`src/rtl/mem_arbiter.sv`:
```
// Two-port memory arbiter: a fetch port and a data port share one memory bus.
// Data requests win ties unless the fetch port has been starved STARVE_LIMIT times.
module mem_arbiter #(
  parameter int STARVE_LIMIT = 4,
  parameter int TIMEOUT      = 255
) (
  input  logic        clk,
  input  logic        reset,
  input  logic        if_req,
  input  logic [31:0] if_addr,
  output logic [31:0] if_rdata,
  output logic        if_ack,
  input  logic        d_req,
  input  logic        d_we,
  input  logic [31:0] d_addr,
  input  logic [31:0] d_wdata,
  output logic [31:0] d_rdata,
  output logic        d_ack,
  output logic        mem_req,
  output logic        mem_we,
  output logic [31:0] mem_addr,
  output logic [31:0] mem_wdata,
  input  logic [31:0] mem_rdata,
  input  logic        mem_ready,
  output logic        err
);

  localparam int WAIT_W = (TIMEOUT < 2) ? 1 : $clog2(TIMEOUT);
  localparam logic [WAIT_W-1:0] WAIT_LAST = WAIT_W'(TIMEOUT - 1);
  localparam logic [2:0] STARVE_MAX = 3'(STARVE_LIMIT);

  localparam logic [2:0] S_IDLE   = 3'd0;
  localparam logic [2:0] S_BUSY_I = 3'd1;
  localparam logic [2:0] S_BUSY_D = 3'd2;
  localparam logic [2:0] S_RESP_I = 3'd3;
  localparam logic [2:0] S_RESP_D = 3'd4;

  logic [2:0]        r_state;
  logic [2:0]        w_next;
  logic [2:0]        r_starve;
  logic [WAIT_W-1:0] r_wait;
  logic              r_err;
  logic [31:0]       r_if_rdata;
  logic [31:0]       r_d_rdata;
  logic              w_busy;
  logic              w_expire;

  assign w_busy   = (r_state == S_BUSY_I) || (r_state == S_BUSY_D);
  assign w_expire = w_busy && !mem_ready && (r_wait == WAIT_LAST);

  always_comb begin
    w_next = r_state;
    case (r_state)
      S_IDLE: begin
        if (if_req && d_req)
          w_next = (r_starve == STARVE_MAX) ? S_BUSY_I : S_BUSY_D;
        else if (if_req)
          w_next = S_BUSY_I;
        else if (d_req)
          w_next = S_BUSY_D;
      end
      S_BUSY_I: if (mem_ready || w_expire) w_next = S_RESP_I;
      S_BUSY_D: if (mem_ready || w_expire) w_next = S_RESP_D;
      S_RESP_I: w_next = S_IDLE;
      S_RESP_D: w_next = S_IDLE;
      default:  w_next = S_IDLE;
    endcase
  end

  always_ff @(posedge clk or negedge reset) begin
    if (!reset) begin
      r_state    <= S_IDLE;
      r_starve   <= 3'd0;
      r_wait     <= '0;
      r_err      <= 1'b0;
      r_if_rdata <= 32'd0;
      r_d_rdata  <= 32'd0;
    end else begin
      r_state <= w_next;
      r_err   <= w_expire;
      if (r_state == S_IDLE) begin
        r_wait <= '0;
        if (w_next == S_BUSY_I)
          r_starve <= 3'd0;
        else if ((w_next == S_BUSY_D) && if_req && (r_starve != 3'd7))
          r_starve <= r_starve + 3'd1;
      end else if (w_busy) begin
        r_wait <= r_wait + WAIT_W'(1);
      end
      // Stores and timed-out accesses leave the read-data registers untouched.
      if ((r_state == S_BUSY_I) && mem_ready)
        r_if_rdata <= mem_rdata;
      if ((r_state == S_BUSY_D) && mem_ready && !d_we)
        r_d_rdata <= mem_rdata;
    end
  end

  always_comb begin
    mem_req   = 1'b0;
    mem_we    = 1'b0;
    mem_addr  = 32'd0;
    mem_wdata = 32'd0;
    case (r_state)
      S_BUSY_I: begin
        mem_req  = 1'b1;
        mem_addr = if_addr;
      end
      S_BUSY_D: begin
        mem_req   = 1'b1;
        mem_we    = d_we;
        mem_addr  = d_addr;
        mem_wdata = d_wdata;
      end
      default: ;
    endcase
  end

  assign if_ack   = (r_state == S_RESP_I);
  assign d_ack    = (r_state == S_RESP_D);
  assign err      = r_err;
  assign if_rdata = r_if_rdata;
  assign d_rdata  = r_d_rdata;

endmodule

```
`config.mk`:
```
export PLATFORM = asap7
export DESIGN_NAME = mem_arbiter
export DESIGN_NICKNAME = d
export VERILOG_FILES = /design/src/rtl/mem_arbiter.sv
export SDC_FILE = /design/constraint.sdc
export NUM_CORES = 1
export LEC_CHECK = 0
export ABC_AREA = 0
export ABC_CLOCK_PERIOD_IN_PS = 490
export BUFFER_PORTS_ARGS = -buffer_cell BUFx2_ASAP7_75t_R
export CAP_MARGIN = 20
export CORE_UTILIZATION = 50
export CORNER = TC
export DETAILED_ROUTE_END_ITERATION = 8
export PLACE_DENSITY = 0.86
export RECOVER_POWER = 50
export SYNTH_ARGS = -nofsm -noshare
export SYNTH_HDL_FRONTEND = slang
export SYNTH_SLANG_ARGS = --single-unit
```
`constraint.sdc`:
```
# times in ps, capacitances in fF
create_clock -name clk -period 490 [get_ports clk]
set_input_delay 24.5 -clock clk [delete_from_list [all_inputs] [get_ports clk]]
set_output_delay 24.5 -clock clk [all_outputs]
set_load 0.5 [all_outputs]
```
Yosys cells after proc, flatten, opt, wreduce, memory -nomap -nowiden --
Index checks and enable logic that the tools add are counted.
Operators by class: add/sub/neg operators 2, equality and inequality tests 9, muxes and demuxes 15, reductions and logical operators 17
Operators with widths (number):
- $pmux 32 s2 | 1
- $mux 32 | 1
- $mux 3 | 7
- $mux 8 | 2
- $eq 3x2->1 const B | 3
- $pmux 3 s3 | 1
- $add 8x1->8 const B | 1
- $eq 8x8->1 const B | 1
- $logic_and 1x1->1 | 8
- $eq 3x1->1 const B | 2
- $eq 3x3->1 const B | 2
- $reduce_bool 2->1 | 2
- $add 3x1->3 const B | 1
- $logic_not 3->1 | 1
- $ne 3x3->1 const B | 1
- $logic_not 1->1 | 2
- $logic_or 1x1->1 | 2
- $mux 1 | 2
- $mux 2 | 1
- $reduce_and 2->1 | 1
- $reduce_or 2->1 | 1
Storage, ports and cells: flip-flop bits (word level) 79, input port bits 134, output and inout port bits 133, logic and storage cells 49

Longest topological paths before layout --
Gate-level depths: netlist of run 1.
word-level depth 12, mapped depth 7

Least setup slack after synthesis of run 1 --
No wires, ideal clock.
path type flip-flop to flip-flop, start point reg r_state[1], end point reg r_wait[4], library setup time 18.5 ps, data arrival time 250.1 ps, required time 471.5 ps, path slack 221.5 ps, cell stages (with the launch flop) 7, clock period less this slack 268.5 ps, path through DFFASRHQNx1 -> XOR2x1 -> NAND2x2 -> OR4x1 -> OR2x2 -> XOR2x2 -> AND2x4
Between the ends: longest elaborated chain between the ends 3, elaborated cells on any way between the ends 6, those cells by class 2 x eq/ne; 1 x mux; 3 x reduce/logical
RTL lines:
- start, declared | RTL line 38 | logic [2:0] r_state;
- start signal, assigned | RTL line 79 | r_state <= w_next;
- $eq 3x1->1 or $eq 3x2->1 (tied branches) | RTL line 48 | assign w_busy = (r_state == S_BUSY_I) || (r_state == S_BUSY_D);
- $logic_or 1x1->1 | RTL line 48
- $reduce_bool 2->1 (no source line)
- end signal, assigned | RTL line 88 | r_wait <= r_wait + WAIT_W'(1);
- end, declared | RTL line 41 | logic [WAIT_W-1:0] r_wait;
Parallel ways exist; a longest one is shown, timed or not. A chain may end at the register's enable or synchronous reset.

Final worst setup path of run 1 --
start point reg r_state[2], end point out mem_addr[25]
Between the ends: longest elaborated chain between the ends 2, elaborated cells on any way between the ends 3, those cells by class 2 x eq/ne; 1 x mux
RTL lines:
- $eq 3x2->1 or $eq 3x1->1 (tied branches) | RTL line 103 | case (r_state)
- $pmux 32 s2 * | RTL line 103
- end, declared | RTL line 21 | output logic [31:0] mem_addr,
Every way passes the cells marked *; elsewhere a longest branch is shown, timed or not.

==> out/metrics.cfg, run 1 <==
[clock_network]
cts_max_path_buffers = 2
clock-sinks = 79
cts_setup_buffers = 0
cts_made_buffers = 9
clock-root-buffer = BUFx4
clock_latency_ps = 63
cts_tree = done
h-tree-depth = 3
clk_pin_slew_worst_paths_ps = 26

[global_routing]
grt_pass1_vias = 5660
grt_max_degree = 65
grt_overflow = 0
grt_util_all_layers_pct = 13.44
grt_pass1_wl_um = 2836

[status]
outcome = completed

[sta]
max_freq_mhz = 2487
report.final.slew_viol_count = 0
layout_min_cycle_time_ps = 402.1
fin_skew_ps = 4.356
rsz0062_at_grt = false
finalCritPeriodShare_pct = 82.07
worstMarginPinSlew_ps = 230.7
setup_tns_ps = 0
finalHoldViolCount = 0
setup_viol = 0
slew_headroom_pct = 27.91

[place]
dp_hpwl_um = 1437
place_area_um2 = 83.34
gp_congestion = 0.6818
portBuffers = 266
place_inst = 842

[power_and_ir_drop]
power.leakage_nw = 67.69
ir_drop_mv = 6.906
p_per_area_nw_per_um2 = 11230

[routing]
wl_per_cell_um = 2.048
m2Wirelength_um = 560
drt_wl_total_um = 1892
routed-wl-m3_um = 840
wl_m4_um = 345
drtIter0Drc = 145
dr_total_vias = 5844
viasPerCell = 6.325
remaining_drc_errors = 0
antenna_left = 0
detailedRoute.firstPassIterationCount = 4

[layout]
fin_cells = 924
final_cell_area_um2 = 90.02
most-common-layout-cells = BUFx2 (334), AND2x2 (98), DFFASRHQNx1 (79), TIEHIx1 (79), INVx1 (78)
post-route-util_pct = 76.41
drive_gt1_share_pct = 55.57
layout_commonest_cell = BUFx2
syn2layout_area_growth_pct = 49.89
fillerInstances = 599
final_nets = 973
diodes = 0

[yosys]
avgSynthCellArea_um2 = 0.1359
syn-instance-count = 442
yosysWarningCount = 1
yosysTopAreaCell = DFFASRHQNx1
yosys.area.top_type_share_pct = 49.87
seq_area_frac_synth_pct = 49.87
syn_area_um2 = 60.06
yosys_register_bits = 79
synthDistinctLibCells = 29
synth.area.top_cells = DFFASRHQNx1 (50%), AND2x2 (14%), AO21x1 (9.3%)

[floorplan]
core_area_um2 = 117.8
start_util_pct = 50.98
io_pins = 267
die_area_um2 = 167.9
die_x_um = 12.96
row_count = 40
die_h_um = 12.96

[worst_setup_path]
crit_required_ps = 466
critPathArrivalTime_ps = 378
cp-end-kind = primary output
cp-start-kind = flop
critPathKind = flop to primary output
path_max_fanout = 33

[run]
maxCapViolations = 0

[min_path]
hold_class = primary input to flop

==> critical path, cell delays in order (launching register included) <==
cell and delay [ps]:
DFFASRHQNx1 89, NAND2x1 47, INVx1 84, AO32x1 64, BUFx2 24
==> final timing paths <==
kind	startpoint	end	slack, ps	depth (start not counted)
worst max-delay path	r_state[2]$_DFF_PN0_	mem_addr[25]	88	4
worst max register to register	r_state[1]$_DFF_PN0_	d_rdata[0]$_DFFE_PN0P_	137	5
worst min register to register	d_rdata[6]$_DFFE_PN0P_	d_rdata[6]$_DFFE_PN0P_	70	2
worst min-delay path	mem_ready	err$_DFF_PN0_	5	4
min in group asynchronous	reset	if_rdata[24]$_DFFE_PN0P_	6	2
max in group asynchronous	reset	if_rdata[21]$_DFFE_PN0P_	317	3
==> routing by layer <==
layer / vias to the layer above / part of all wire [%] / GRT usage, %
M1: 2148 / - / -
M2: 2890 / 30 / 27.98
M3: 620 / 44 / 24.85
M4: 186 / 18 / 8.016
M5: 0 / 7.7 / 6.154
M6: 0 / 0 / 0
M7: - / 0 / 0
==> layout make-up <==
type / count / area (µm²) / share of cell area, %
Clock buffer: 11 / 1.166 / 1.296
Clock inverter: 5 / 0.7144 / 0.7937
Inverter: 78 / 3.412 / 3.790
Multi-Input combinational cell: 256 / 24.45 / 27.16
Sequential cell: 79 / 29.95 / 33.27
Tap cell: 80 / 2.333 / 2.592
Tie cell: 79 / 3.455 / 3.839
Timing Repair Buffer: 336 / 24.54 / 27.26
==> flip-flops by register name, indices dropped and copies added, names as in the netlist <==
register,flops
r_state,3
r_wait,8
err,1
r_starve,3
d_rdata,32
if_rdata,32
==> synthesized netlist by cell type (all sizes together) <==
cell type  instances
AND2              99
OAI22              1
OR5                3
NAND3              1
AND4               2
BUF               28
DFFASRHQN         79
NAND2              9
OR4                3
TIEHI              1
AO32              33
AO21              64
NOR2               2
INV               78
OAI21              3
AND3              10
XOR2               4
OR3                7
OA211              1
AOI22              1
OA21               3
OA31               1
OR2                9
==> where the power goes <==
part           total [mW]  switching, mW  internal, mW
combinational       0.554          0.252         0.302
sequential          0.337         0.0384         0.299
clock               0.119         0.0711        0.0482
==> timing repair <==
item                                   4_1_cts  5_1_grt
hold buffers                                66        0
resized for setup                            0        0
endpoints found under the hold margin       70        0
==> logic make-up after synthesis <==
group | count (synthesis) | synth area share (%)
compound gates | 107 | 17.87
xor+xnor | 4 | 1.117
buf+inv | 106 | 9.347
flops | 79 | 49.87
other cells | 1 | 0.07283
simple gates | 145 | 21.73
==> stage by stage <==
step                power (mW)  setup slack (ps)  hold WS [ps]
floorplan               0.6850             221.5         3.337
global placement        0.8731             145.5         50.63
detailed placement      0.8820             138.1         50.80
CTS                      1.009             93.25         3.877
global route             1.049             71.77         3.556
finish                   1.010             87.85         5.362
No activity file was read; power rests on OpenSTA's default activity.
==> run 2: changes to the inputs <==
--- a/config.mk
+++ b/config.mk
@@ -6,13 +6,13 @@
 export NUM_CORES = 1
 export LEC_CHECK = 0
 export ABC_AREA = 0
-export ABC_CLOCK_PERIOD_IN_PS = 490
+export ABC_CLOCK_PERIOD_IN_PS = 400
 export BUFFER_PORTS_ARGS = -buffer_cell BUFx2_ASAP7_75t_R
 export CAP_MARGIN = 20
-export CORE_UTILIZATION = 50
+export CORE_UTILIZATION = 46
 export CORNER = TC
 export DETAILED_ROUTE_END_ITERATION = 8
-export PLACE_DENSITY = 0.86
+export PLACE_DENSITY = 0.8
 export RECOVER_POWER = 50
 export SYNTH_ARGS = -nofsm -noshare
 export SYNTH_HDL_FRONTEND = slang
==> constraint.sdc (replaced) <==
# times in ps, capacitances in fF
create_clock -name clk -period 400 [get_ports clk]
set_input_delay 20 -clock clk [delete_from_list [all_inputs] [get_ports clk]]
set_output_delay 20 -clock clk [all_outputs]
set_load 0.5 [all_outputs]
==> run 2 against run 1 <==
The run now ends with hold timing unresolved. Cell area increased by 0.29%. Clock skew is 0.40 ps lower. Critical path depth increased by 1. Power up 22%. Sequential share of layout area is 0.097 points lower. Setup slack worse by 67 ps. Final cell count up 0.76%. Register-to-register slack worse by 55 ps. Clock power up 26%. Die area up 7.3%. Via count rose by 1.1%. Hold slack lost 6.0 ps. Highest routed layer unchanged.
==> out/metrics.cfg, run 2 (synthesis results as in run 1) <==
[routing]
drtIter0Drc = 129
wl_per_cell_um = 1.994
viasPerCell = 6.349
remaining_drc_errors = 0
detailedRoute.firstPassIterationCount = 4
drt_wl_total_um = 1856
dr_total_vias = 5911
antenna_left = 0

[min_path]
hold_class = primary input to async pin

[layout]
final_cell_area_um2 = 90.28
drive_gt1_share_pct = 55.84
most-common-layout-cells = BUFx2 (335), AND2x2 (98), DFFASRHQNx1 (79), TIEHIx1 (79), INVx1 (77)
layout_commonest_cell = BUFx2
fillerInstances = 669
final_nets = 976
diodes = 0
fin_cells = 931
post-route-util_pct = 69.87
syn2layout_area_growth_pct = 50.33

[sta]
slew_headroom_pct = 43.33
worstMarginPinSlew_ps = 181.3
report.final.slew_viol_count = 0
layout_min_cycle_time_ps = 379.5
finalCritPeriodShare_pct = 94.86
setup_viol = 0
fin_skew_ps = 3.961
max_freq_mhz = 2635
setup_ws_ps = 20.55
finalHoldViolCount = 1
rsz0062_at_grt = false
setup_tns_ps = 0
hold-worst-slack_ps = -0.6132

[place]
dp_slack_ps = 85.53
place_area_um2 = 83.75
dp_hpwl_um = 1402
place_inst = 848
portBuffers = 266
gp_congestion = 0.6564

[clock_network]
cts_tree = done
clock-root-buffer = BUFx4
cts_max_path_buffers = 2
clock_latency_ps = 64
clk_pin_slew_worst_paths_ps = 24
h-tree-depth = 3
cts_made_buffers = 9
clock-sinks = 79
cts_setup_buffers = 0

[floorplan]
die_x_um = 13.43
core_area_um2 = 129.2
io_pins = 267
start_util_pct = 46.48
row_count = 42
die_h_um = 13.43
die_area_um2 = 180.3

[worst_setup_path]
reg2reg_to = if_rdata[7]$_DFFE_PN0P_
path_max_fanout = 66
reg2reg_setup_slack_ps = 82
max_stage_delay_ps = 82
rr_worst_depth = 5
cp-end-kind = primary output
crit_required_ps = 380
critPathKind = flop to primary output
critPathArrivalTime_ps = 359
cp-start-kind = flop
cp_cell_sequence = INVx1 -> AND3x1 -> BUFx3 -> AO32x1 -> BUFx2
cp.buffers_inverters = 3
critPathTopFamily = buffers and inverters
r2r_start = r_state[2]$_DFF_PN0_
cpMaxStageDelayCell = DFFASRHQNx1

[power_and_ir_drop]
p_per_area_nw_per_um2 = 13680
ir_drop_mv = 5.167
power.leakage_nw = 68.42

[global_routing]
grt_pass1_vias = 5622
grt_max_degree = 67
grt_util_all_layers_pct = 12.30
grt_pass1_wl_um = 2807
grt_overflow = 0

[run]
maxCapViolations = 0

[status]
violations = hold timing
outcome = finished with violations

-- run 2: what timing repair did --
item | CTS | global route
setup endpoints to repair | 0 | 20
resized for setup | 0 | 1
endpoints found under the hold margin | 107 | 1
hold buffers | 66 | 1
-- run 2: worst max path at each step --
stage	startpoint	end	depth (start not counted)
2_1_floorplan	r_state[1]$_DFF_PN0_	r_wait[4]$_DFFE_PN0P_	6
3_3_place_gp	r_state[2]$_DFF_PN0_	mem_addr[27]	4
3_5_place_dp	r_state[2]$_DFF_PN0_	mem_addr[18]	4
4_1_cts	r_state[2]$_DFF_PN0_	mem_addr[18]	4
5_1_grt	r_state[1]$_DFF_PN0_	mem_addr[5]	5
6_report	r_state[1]$_DFF_PN0_	mem_addr[5]	5
-- run 2: cell type report --
type	instances	area, µm²	area share (%)
flip-flops and latches	79	29.95	33.17
tie cells	79	3.455	3.828
repair buffers	339	24.84	27.52
well taps	84	2.449	2.713
inverters	78	3.426	3.795
clock buffers	12	1.371	1.518
clock inverters	4	0.3353	0.3714
multi-input cells	256	24.45	27.08
-- run 2: power breakdown --
part	leakage (nW)	switching, mW	internal [mW]	total (mW)
sequential	13.1	0.0463	0.366	0.412
clock	2.07	0.0834	0.0664	0.150
combinational	53.3	0.303	0.370	0.673
total	68.4	0.432	0.803	1.24
-- run 2: stage by stage --
step / power, mW / hold WS, ps
5_1_grt: 1.281 / 0.1065
4_1_cts: 1.234 / 1.192
6_report: 1.235 / -0.6132
3_5_place_dp: 1.075 / 46.13
3_3_place_gp: 1.065 / 45.96
2_1_floorplan: 0.8391 / -1.163
-- run 2: layer usage --
layer / track usage, % / wire [µm] / vias to the layer above
M7: 0 / 0 / -
M6: 0 / 0 / 0
M5: 6.868 / 158 / 0
M4: 6.856 / 292 / 180
M3: 22.21 / 819 / 580
M2: 25.42 / 584 / 2997
M1: - / - / 2154
